File: config.mk
export PLATFORM = ihp-sg13g2
export DESIGN_NAME = pixel_mem_arbiter
export DESIGN_NICKNAME = d
export VERILOG_FILES = /design/src/rtl/pixel_mem_arbiter_pkg.sv /design/src/rtl/pixel_mem_arbiter_rr_grant2.sv /design/src/rtl/pixel_mem_arbiter.sv
export SDC_FILE = /design/constraint.sdc
export NUM_CORES = 1
export LEC_CHECK = 0
export BUFFER_PORTS_ARGS = -buffer_cell sg13g2_buf_4
export CAP_MARGIN = 20
export CORE_UTILIZATION = 25
export CTS_CLUSTER_DIAMETER = 120
export CTS_CLUSTER_SIZE = 6
export DETAILED_ROUTE_END_ITERATION = 6
export GPL_ROUTABILITY_DRIVEN = 0
export PLACE_DENSITY = 0.45
export REMOVE_ABC_BUFFERS = 1
export SKIP_CTS_REPAIR_TIMING = 1
export SYNTH_ARGS = -nofsm -noshare
export SYNTH_HDL_FRONTEND = slang
export SYNTH_SLANG_ARGS = --single-unit
File: constraint.sdc
create_clock -name clk -period 2.1 [get_ports clk]
set_clock_uncertainty 0.1 [all_clocks]
set_input_delay 0 -clock clk [delete_from_list [all_inputs] [get_ports clk]]
set_output_delay 0 -clock clk [all_outputs]
set_load 0.01 [all_outputs]
File: src/rtl/pixel_mem_arbiter_pkg.sv
// Shared definitions for the pixel memory arbiter: bus widths, owner
// encoding for the two requesters, and the return-pipeline stage type.
package pixel_mem_arbiter_pkg;

  localparam int PIX_ADDR_W = 13;
  localparam int PIX_DATA_W = 24;

  // Owner index carried down the return pipeline
  localparam logic OWN_P0 = 1'b0;  // display plane fetch
  localparam logic OWN_P1 = 1'b1;  // overlay / sprite fetch

  typedef struct packed {
    logic valid;
    logic owner;
  } pipe_stage_t;

endpackage

File: src/rtl/pixel_mem_arbiter_rr_grant2.sv
// Two-way round-robin grant with an urgent override for requester 0.
// Purely combinational.
//   req0, req1 : access requests
//   urgent0    : requester 0 wins any tie while it is set
//   rr_last    : owner index of the most recent accepted access
//   gnt0, gnt1 : one-hot (or zero) grant
module pixel_mem_arbiter_rr_grant2
  import pixel_mem_arbiter_pkg::*;
(
  input  logic req0,
  input  logic req1,
  input  logic urgent0,
  input  logic rr_last,
  output logic gnt0,
  output logic gnt1
);

  always_comb begin
    gnt0 = 1'b0;
    gnt1 = 1'b0;
    if (req0 && req1) begin
      // Tie: urgent wins outright, otherwise whoever did not go last
      if (urgent0 || (rr_last == OWN_P1)) begin
        gnt0 = 1'b1;
      end else begin
        gnt1 = 1'b1;
      end
    end else begin
      gnt0 = req0;
      gnt1 = req1;
    end
  end

endmodule

File: src/rtl/pixel_mem_arbiter.sv
// Shares one synchronous pixel memory read port between the display plane
// fetch (requester 0) and a secondary reader (requester 1). One access is
// accepted per clock; read data comes back in issue order, steered to its
// owner with a one-cycle valid strobe.
//   clk, rst               : clock, asynchronous active-high reset
//   req0/addr0/urgent0     : requester 0 request, address, priority override
//   gnt0, rvalid0, rdata0  : requester 0 grant (comb), return strobe and data
//   req1/addr1             : requester 1 request and address
//   gnt1, rvalid1, rdata1  : requester 1 grant (comb), return strobe and data
//   mem_addr, mem_en       : registered memory address / read enable
//   mem_data               : memory read data, valid MEM_LAT clocks after
//                            mem_addr/mem_en are sampled
// MEM_LAT is expected to lie in 1..4.
module pixel_mem_arbiter
  import pixel_mem_arbiter_pkg::*;
#(
  parameter int ADDR_W  = PIX_ADDR_W,
  parameter int DATA_W  = PIX_DATA_W,
  parameter int MEM_LAT = 1
) (
  input  logic              clk,
  input  logic              rst,
  input  logic              req0,
  input  logic [ADDR_W-1:0] addr0,
  input  logic              urgent0,
  output logic              gnt0,
  output logic              rvalid0,
  output logic [DATA_W-1:0] rdata0,
  input  logic              req1,
  input  logic [ADDR_W-1:0] addr1,
  output logic              gnt1,
  output logic              rvalid1,
  output logic [DATA_W-1:0] rdata1,
  output logic [ADDR_W-1:0] mem_addr,
  output logic              mem_en,
  input  logic [DATA_W-1:0] mem_data
);

  logic                      w_gnt0_raw;
  logic                      w_gnt1_raw;
  logic                      w_accept;
  logic                      w_owner;
  pipe_stage_t               w_stage;
  logic                      w_ret0;
  logic                      w_ret1;

  logic                      r_rr_last;
  logic [ADDR_W-1:0]         r_mem_addr;
  logic                      r_mem_en;
  pipe_stage_t [MEM_LAT:0]   r_pipe;
  logic                      r_rvalid0;
  logic                      r_rvalid1;
  logic [DATA_W-1:0]         r_rdata0;
  logic [DATA_W-1:0]         r_rdata1;

  pixel_mem_arbiter_rr_grant2 u_grant (
    .req0    (req0),
    .req1    (req1),
    .urgent0 (urgent0),
    .rr_last (r_rr_last),
    .gnt0    (w_gnt0_raw),
    .gnt1    (w_gnt1_raw)
  );

  // Grants are suppressed while reset is held so nothing looks accepted
  assign gnt0     = w_gnt0_raw & ~rst;
  assign gnt1     = w_gnt1_raw & ~rst;
  assign w_accept = gnt0 | gnt1;
  assign w_owner  = gnt1 ? OWN_P1 : OWN_P0;

  assign w_stage.valid = w_accept;
  assign w_stage.owner = w_owner;

  // The last stage lines up with mem_data; the output register adds the
  // final clock, giving MEM_LAT+1 clocks from accept to rvalid.
  assign w_ret0 = r_pipe[MEM_LAT].valid && (r_pipe[MEM_LAT].owner == OWN_P0);
  assign w_ret1 = r_pipe[MEM_LAT].valid && (r_pipe[MEM_LAT].owner == OWN_P1);

  always_ff @(posedge clk or posedge rst) begin
    if (rst) begin
      r_rr_last  <= OWN_P1;  // requester 0 wins the first tie
      r_mem_addr <= '0;
      r_mem_en   <= 1'b0;
      r_pipe     <= '0;
      r_rvalid0  <= 1'b0;
      r_rvalid1  <= 1'b0;
      r_rdata0   <= '0;
      r_rdata1   <= '0;
    end else begin
      r_mem_en <= w_accept;
      if (w_accept) begin
        r_mem_addr <= (w_owner == OWN_P1) ? addr1 : addr0;
        r_rr_last  <= w_owner;
      end
      r_pipe    <= {r_pipe[MEM_LAT-1:0], w_stage};
      r_rvalid0 <= w_ret0;
      r_rvalid1 <= w_ret1;
      // Data registers only load for their own owner, so the other side
      // never sees a foreign pixel.
      if (w_ret0) r_rdata0 <= mem_data;
      if (w_ret1) r_rdata1 <= mem_data;
    end
  end

  assign mem_addr = r_mem_addr;
  assign mem_en   = r_mem_en;
  assign rvalid0  = r_rvalid0;
  assign rvalid1  = r_rvalid1;
  assign rdata0   = r_rdata0;
  assign rdata1   = r_rdata1;

endmodule

==> results of run 1 <==
-- worst paths after layout --
kind / startpoint / to / slack (ps) / cells after the start
worst max-delay path: r_rr_last / mem_addr[4] / 510 / 7
worst min-delay path: urgent0 / r_rr_last / 40 / 4
worst max register to register: r_rr_last / mem_addr[4] / 510 / 7
worst min register to register: r_pipe[0] / r_pipe[2] / 100 / 0
max in group asynchronous: rst / r_pipe[1] / 950 / 6
min in group asynchronous: rst / rdata0[20] / 340 / 4
-- final cells by class --
cell class / count / area, sq um / share of cell area [%]
clock buffer: 17 / 392 / 4.90
clock inverter: 12 / 65.3 / 0.817
inverter: 4 / 23.6 / 0.295
multi-input combinational: 97 / 1310 / 16.3
sequential: 68 / 3330 / 41.7
timing repair buffer: 201 / 2870 / 36.0
-- metrics by stage --
stage	hold slack, ps	power [mW]	utilization, %	setup WS [ps]
final	44.6	3.75	42.5	508
after global routing	35.6	3.91	42.5	395
after CTS	-288	3.70	37.3	760
after detailed placement	69.0	2.72	34.8	974
after global placement	68.0	2.73	34.8	1010
after floorplan	-1.12	2.31	-	706
-- cell families after synthesis --
logic type,synth area share [%]
muxes,18.1
buffers and inverters,3.84
DFF,69.1
and+or+nand+nor,5.61
AOI/OAI and AO/OA,3.41
-- worst min-delay path, stage by stage --
cell      delay, ps
buf_4            60
nand3b_1         90
and3_1          180
nand2b_1        110
-- layer usage --
layer   routed length [microns]  vias to the layer above
Metal1                        -                     1104
Metal2                     5190                      941
Metal3                     6200                        4
Metal4                        9                        0
Metal5                        0                        -
-- sequential cells by signal (all words and copies together) (netlist names) --
signal / count
rdata0: 24
rdata1: 24
mem_addr: 13
r_pipe: 4
r_rr_last: 1
rvalid0: 1
rvalid1: 1
-- cells in the mapped netlist --
master	n
dfrbpq_1	68
mux2_1	48
nand2_1	26
a22oi_1	13
nand2b_1	5
buf_4	4
buf_8	4
inv_1	3
a21oi_2	1
and3_1	1
buf_2	1
inv_2	1
nand2_2	1
nand3b_1	1
o21ai_1	1
-- where the power goes --
| group | internal, mW | switching [mW] |
|---|---|---|
| Sequential | 2.03 | 0.0886 |
| Clock | 0.590 | 0.370 |
| Combinational | 0.457 | 0.214 |
==> qor.csv, run 1 <==
stage,metric,value,unit
yosys,ys_seq_area_share,69.1,%
yosys,yosys.area.top_type,dfrbpq_1,
yosys,synth_top_area_share,69.1,%
grt,grtUsageTotal,5.09,%
yosys,avgSynthCellArea,27.1,sq um
finish,nNetsFinal,444,
clock_tree,htreeDepth,4,
yosys,yosysWarnings,1,
grt,grt_max_degree,17,
setup_path,start_kind,flip-flop,
clock_tree,cts-root-buf,buf_4,
placement,dp_hpwl,8730,microns
sta,drv_fanout,1,
route,ant_nets,0,
route,first_pass_iters,4,
clock_tree,clockBufferDepth,2,
grt,busiest_layer,Metal2,
placement,numPortBuffers,120,
finish,n_antenna_cell,0,
grt,antenna_found_initial,0,
floorplanning,tap_cells,0,
route,vias,2049,
power,p_per_area,469,nW/um^2
sta,relSlewSlack,85.8,%
setup_path,crit_slowest_cell,dlygate4sd3_1,
route,drc_errors,0,
setup_path,endpoint_kind,flip-flop,
grt,metal3_usage,10.0,%
route,drt-total-wl,11400,microns
power,p_leak,759,nW
floorplanning,die_w,174,microns
setup_path,path_buf_inv,3,
clock_tree,clkTransAtPathRegs,30,ps
grt,globalRoutemetal2Util,10.2,%
clock_tree,cts_tree,done,
clock_tree,cts-buffers-inserted,17,
yosys,ys_top_cells_by_area,"dfrbpq_1 69%, mux2_1 18%, nand2_1 3.9%",
grt,use_metal4,0,%
outcome,outcome,finished with violations,
grt,overflow,0,
route,post_drt_wl_per_cell,28.6,microns
sta,hold_violations,0,
yosys,syn_area,4820,sq um
sta,drv_slew,0,
setup_path,crit_chain,nand2b_1 -> a21oi_2 -> buf_1 -> nand2_1 -> dlygate4sd3_1 -> nand2_1 -> dlygate4sd3_1,
grt,grt_pass1_wl,16500,microns
clock_tree,cts_sinks,68,
floorplanning,initial_core_util,25.6,%
sta,final.setup.tns,0,ps
finish,stdcell_count,399,
floorplanning,core,18800,sq um
setup_path,critPathKind,reg2reg,
route,via_per_inst,5.14,
setup_path,arrival,1700,ps
yosys,ys_seq_elements,68,
setup_path,path_delay_family,buffers and inverters,
setup_path,required,2210,ps
finish,layout.cells.most_common,buf_4,
clock_tree,insertion_delay,330,ps
finish,final_cell_area,7990,sq um
placement,place_area,6560,sq um
yosys,syn-instance-count,178,
sta,tightest_slew,357,ps
floorplanning,rows,36,
sta,rsz0062_at_grt,false,
setup_path,path_max_fanout,6,
grt,grt_pass1_vias,2205,
floorplanning,dieArea,30200,sq um
route,drtIter0Drc,79,
floorplanning,io_pins,121,
outcome,violations,fanout limit,
finish,fillers,1083,
sta,fin_crit,1590,ps
finish,area_growth,65.7,%
power,vdd_drop_max,2.47,mV
sta,max_freq,628,MHz
yosys,post_synth_num_cell_types,15,
sta,setup_violations,0,
setup_path,cpPeakStageDelay,380,ps
finish,drive_above_1_share,35.1,%
flow_run,drv_cap,0,
worst_hold_path,hp-class,in2reg,
floorplanning,die_h,174,microns
placement,placed_cells,310,
finish,mostFrequentLayoutCells,"121 x buf_4, 68 x dfrbpq_1, 60 x dlygate4sd3_1, 48 x mux2_1, 26 x nand2_1",
sta,min_period_over_period,75.8,%
(Power assumes the default switching activity.)
==> inputs of run 2 (changes only) <==
- PLACE_DENSITY: 0.45 -> 0.47
- clock period: 2.1 -> 1.3 ns (I/O delays scaled with it)
==> qor.csv, run 2 (same netlist as run 1, synthesis figures left out) <==
stage,metric,value,unit
floorplanning,rows,36,
sta,min_period_over_period,90.4,%
clock_tree,cts-buffers-inserted,17,
sta,drv_slew,0,
sta,final.setup.tns,0,ps
power,vdd_drop_max,5.53,mV
placement,place_area,6580,sq um
setup_path,path_max_fanout,6,
setup_path,required,1410,ps
finish,n_antenna_cell,0,
finish,layout.cells.most_common,buf_4,
grt,grt_max_degree,17,
finish,area_growth,65.3,%
setup_path,arrival,1280,ps
power,p_leak,761,nW
setup_path,r2r_cells,4,
sta,fin_ws,125,ps
floorplanning,dieArea,30200,sq um
grt,overflow,0,
setup_path,path_buf_inv,2,
setup_path,path_delay_family,buffers and inverters,
clock_tree,htreeDepth,4,
placement,placed_cells,313,
finish,nNetsFinal,444,
sta,setup_violations,0,
setup_path,start_kind,flip-flop,
sta,hold_violations,0,
floorplanning,core,18800,sq um
clock_tree,insertion_delay,330,ps
placement,dp_hpwl,8640,microns
grt,grt_pass1_vias,2223,
sta,drv_fanout,1,
sta,rsz0062_at_grt,false,
power,totalPowerFinal,6.00,mW
clock_tree,clkTransAtPathRegs,30,ps
setup_path,endpoint_kind,flip-flop,
sta,relSlewSlack,87.3,%
route,ant_nets,0,
finish,stdcell_count,399,
floorplanning,io_pins,121,
power,p_per_area,753,nW/um^2
placement,numPortBuffers,120,
route,via_per_inst,5.12,
worst_hold_path,hp-class,reg2reg,
outcome,outcome,finished with violations,
finish,final_cell_area,7970,sq um
finish,drive_above_1_share,35.8,%
floorplanning,die_w,174,microns
floorplanning,tap_cells,0,
setup_path,cpPeakStageDelay,400,ps
clock_tree,cts-root-buf,buf_4,
setup_path,cp_num_cells,4,
route,drtIter0Drc,40,
outcome,violations,fanout limit,
setup_path,critPathKind,reg2reg,
finish,mostFrequentLayoutCells,"121 x buf_4, 68 x dfrbpq_1, 57 x dlygate4sd3_1, 48 x mux2_1, 26 x nand2_1",
clock_tree,cts_sinks,68,
sta,fin_crit,1180,ps
route,vias,2043,
grt,antenna_found_initial,0,
floorplanning,die_h,174,microns
worst_hold_path,holdPathStages,0,
placement,post-place-ws,269,ps
route,post_drt_wl_per_cell,27.8,microns
sta,max_freq,851,MHz
flow_run,drv_cap,0,
grt,grt_pass1_wl,16000,microns
grt,grtUsageTotal,5.00,%
sta,holdWs,84.6,ps
route,first_pass_iters,4,
route,routed-wl-metal4,0,microns
sta,tightest_slew,319,ps
floorplanning,initial_core_util,25.6,%
setup_path,crit_chain,nand2b_1 -> a21oi_2 -> buf_1 -> dlygate4sd3_1,
route,drc_errors,0,
setup_path,crit_slowest_cell,dlygate4sd3_1,
route,wl_metal3,5890,microns
route,wl_metal2,5200,microns
clock_tree,cts_tree,done,
clock_tree,clockBufferDepth,2,
finish,final_util,42.4,%
route,drt-total-wl,11100,microns
[run 2: cell count changes in the layout (fill, tap and decap cells not counted), sizes merged]
cell,previous run,this run
buf,158,161
dlygate4sd3,60,57
[run 2: layout make-up]
class                   count  area [sq um]
inverters                   4          23.6
clock buffers              17           392
repair buffers            201          2850
clock inverters            12          65.3
multi-input cells          97          1310
fillers                  1084         10800
flip-flops and latches     68          3330
[run 2: where the power goes]
part	switching (mW)	internal [mW]
Combinational	0.344	0.699
Sequential	0.140	3.28
Clock	0.586	0.953
Total	1.07	4.93
[run 2: worst paths after layout]
path                       slack [ps]      start   endpoint
setup / recovery                  120  r_rr_last  r_pipe[0]
hold / removal                     80  r_pipe[0]  r_pipe[2]
setup reg to reg                  120  r_rr_last  r_pipe[0]
hold reg to reg                    80  r_pipe[0]  r_pipe[2]
max in group asynchronous         410        rst  rdata1[2]
min in group asynchronous         330        rst  r_pipe[2]
[run 2: layer usage]
metal | part of all wire, % | global-route usage (%)
Metal5 | 0 | 0
Metal3 | 53 | 10.0
Metal4 | 0 | 0
Metal2 | 47 | 9.85
[run 2: worst register-to-register path, stage by stage, from the launching register on]
cell and delay, ps:
dfrbpq_1 200, nand2b_1 80, a21oi_2 120, buf_1 150
dlygate4sd3_1 400
==> inputs of run 3 (changes only) <==
- RECOVER_POWER: default -> 100
==> qor.csv, run 3 (same netlist as run 1, synthesis figures left out) <==
stage,metric,value,unit
route,drc_errors,0,
floorplanning,die_w,174,microns
sta,setup_violations,0,
floorplanning,io_pins,121,
power,p_per_area,756,nW/um^2
floorplanning,initial_core_util,25.6,%
grt,grt_pass1_vias,2223,
sta,relSlewSlack,87.4,%
setup_path,endpoint_kind,flip-flop,
finish,seq_area,3330,sq um
sta,drv_fanout,1,
finish,nNetsFinal,444,
flow_run,drv_cap,0,
sta,min_period_over_period,90.4,%
route,drt-total-wl,11200,microns
floorplanning,dieArea,30200,sq um
setup_path,crit_chain,nand2b_1 -> a21oi_2 -> buf_1 -> dlygate4sd3_1,
grt,grt_pass1_wl,16000,microns
sta,holdWs,85.1,ps
route,vias,2076,
sta,tightest_slew,315,ps
power,totalPowerFinal,5.82,mW
finish,n_antenna_cell,0,
clock_tree,insertion_delay,330,ps
power,p_leak,764,nW
finish,multi_input_area,1300,sq um
placement,numPortBuffers,120,
clock_tree,clockBufferDepth,2,
route,first_pass_iters,4,
setup_path,required,1410,ps
setup_path,arrival,1280,ps
outcome,violations,fanout limit,
sta,max_freq,851,MHz
setup_path,crit_slowest_cell,dlygate4sd3_1,
placement,post-place-ws,269,ps
route,post_drt_wl_per_cell,27.9,microns
finish,fillers,1115,
finish,area_growth,59.7,%
setup_path,path_delay_family,buffers and inverters,
grt,antenna_found_initial,0,
placement,place_area,6580,sq um
clock_tree,clkTransAtPathRegs,30,ps
outcome,outcome,finished with violations,
floorplanning,rows,36,
sta,hold_violations,0,
route,drtIter0Drc,49,
floorplanning,core,18800,sq um
clock_tree,cts_tree,done,
setup_path,path_max_fanout,6,
sta,fin_crit,1180,ps
clock_tree,cts_sinks,68,
route,via_per_inst,5.20,
sta,rsz0062_at_grt,false,
setup_path,start_kind,flip-flop,
clock_tree,cts-root-buf,buf_4,
floorplanning,die_h,174,microns
clock_tree,cts-buffers-inserted,17,
finish,mostFrequentLayoutCells,"68 x dfrbpq_1, 59 x buf_1, 57 x dlygate4sd3_1, 55 x buf_4, 48 x mux2_1",
finish,layout.cells.most_common,dfrbpq_1,
sta,final.setup.tns,0,ps
floorplanning,tap_cells,0,
sta,fin_ws,125,ps
setup_path,critPathKind,reg2reg,
setup_path,path_buf_inv,2,
sta,drv_slew,0,
grt,overflow,0,
worst_hold_path,hp-class,reg2reg,
route,ant_nets,0,
finish,final_cell_area,7700,sq um
clock_tree,htreeDepth,4,
placement,dp_hpwl,8640,microns
grt,grt_max_degree,17,
power,vdd_drop_max,5.50,mV
setup_path,cpPeakStageDelay,400,ps
grt,grtUsageTotal,5.00,%
finish,drive_above_1_share,18.3,%
==> run 3: cell count changes in the layout (fill, tap and decap cells not counted), moves of 2 or more <==
| cell | delta |
|---|---|
| dlygate4sd2_1 | +30 |
| buf_1 | +38 |
| buf_4 | -66 |
| buf_2 | -2 |
==> run 3: final timing paths <==
path	startpoint	endpoint	slack (ps)	cells past startpoint
max in group asynchronous	rst	rdata1[13]	350	5
hold reg to reg	r_pipe[0]	r_pipe[2]	90	0
setup / recovery	r_rr_last	r_pipe[0]	120	4
setup reg to reg	r_rr_last	r_pipe[0]	120	4
min in group asynchronous	rst	rdata0[8]	430	4
hold / removal	r_pipe[0]	r_pipe[2]	90	0
==> run 3: area by class of cell <==
type	instances	area share, %
clock buffer	17	5.09
clock inverter	12	0.848
inverter	4	0.283
multi-input combinational	97	16.9
sequential	68	43.3
timing repair buffer	201	33.6
==> run 3: power by group <==
group	switching (mW)	internal, mW
sequential	0.114	3.27
combinational	0.346	0.549
clock	0.586	0.953
==> run 3: per-layer routing <==
layer   up-vias  track usage, %  wire length (microns)
Metal5        -               0                      0
Metal4        0               0                      0
Metal3        0            10.0                   5910
Metal2      972            9.85                   5240
Metal1     1104               -                      -
==> run 3: worst register-to-register path, delay by kind of cell (launching register included) <==
kind	cells	stage delay (ps)
buffers and inverters	2	550
DFF	1	200
and+or+nand+nor	1	80
AOI/OAI and AO/OA	1	120
==> run 3: metrics by stage <==
stage,std cells,util (%)
global placement,313,35.0
detailed placement,313,35.0
floorplan,169,-
CTS,342,37.4
finish,399,40.9
global route,399,40.9
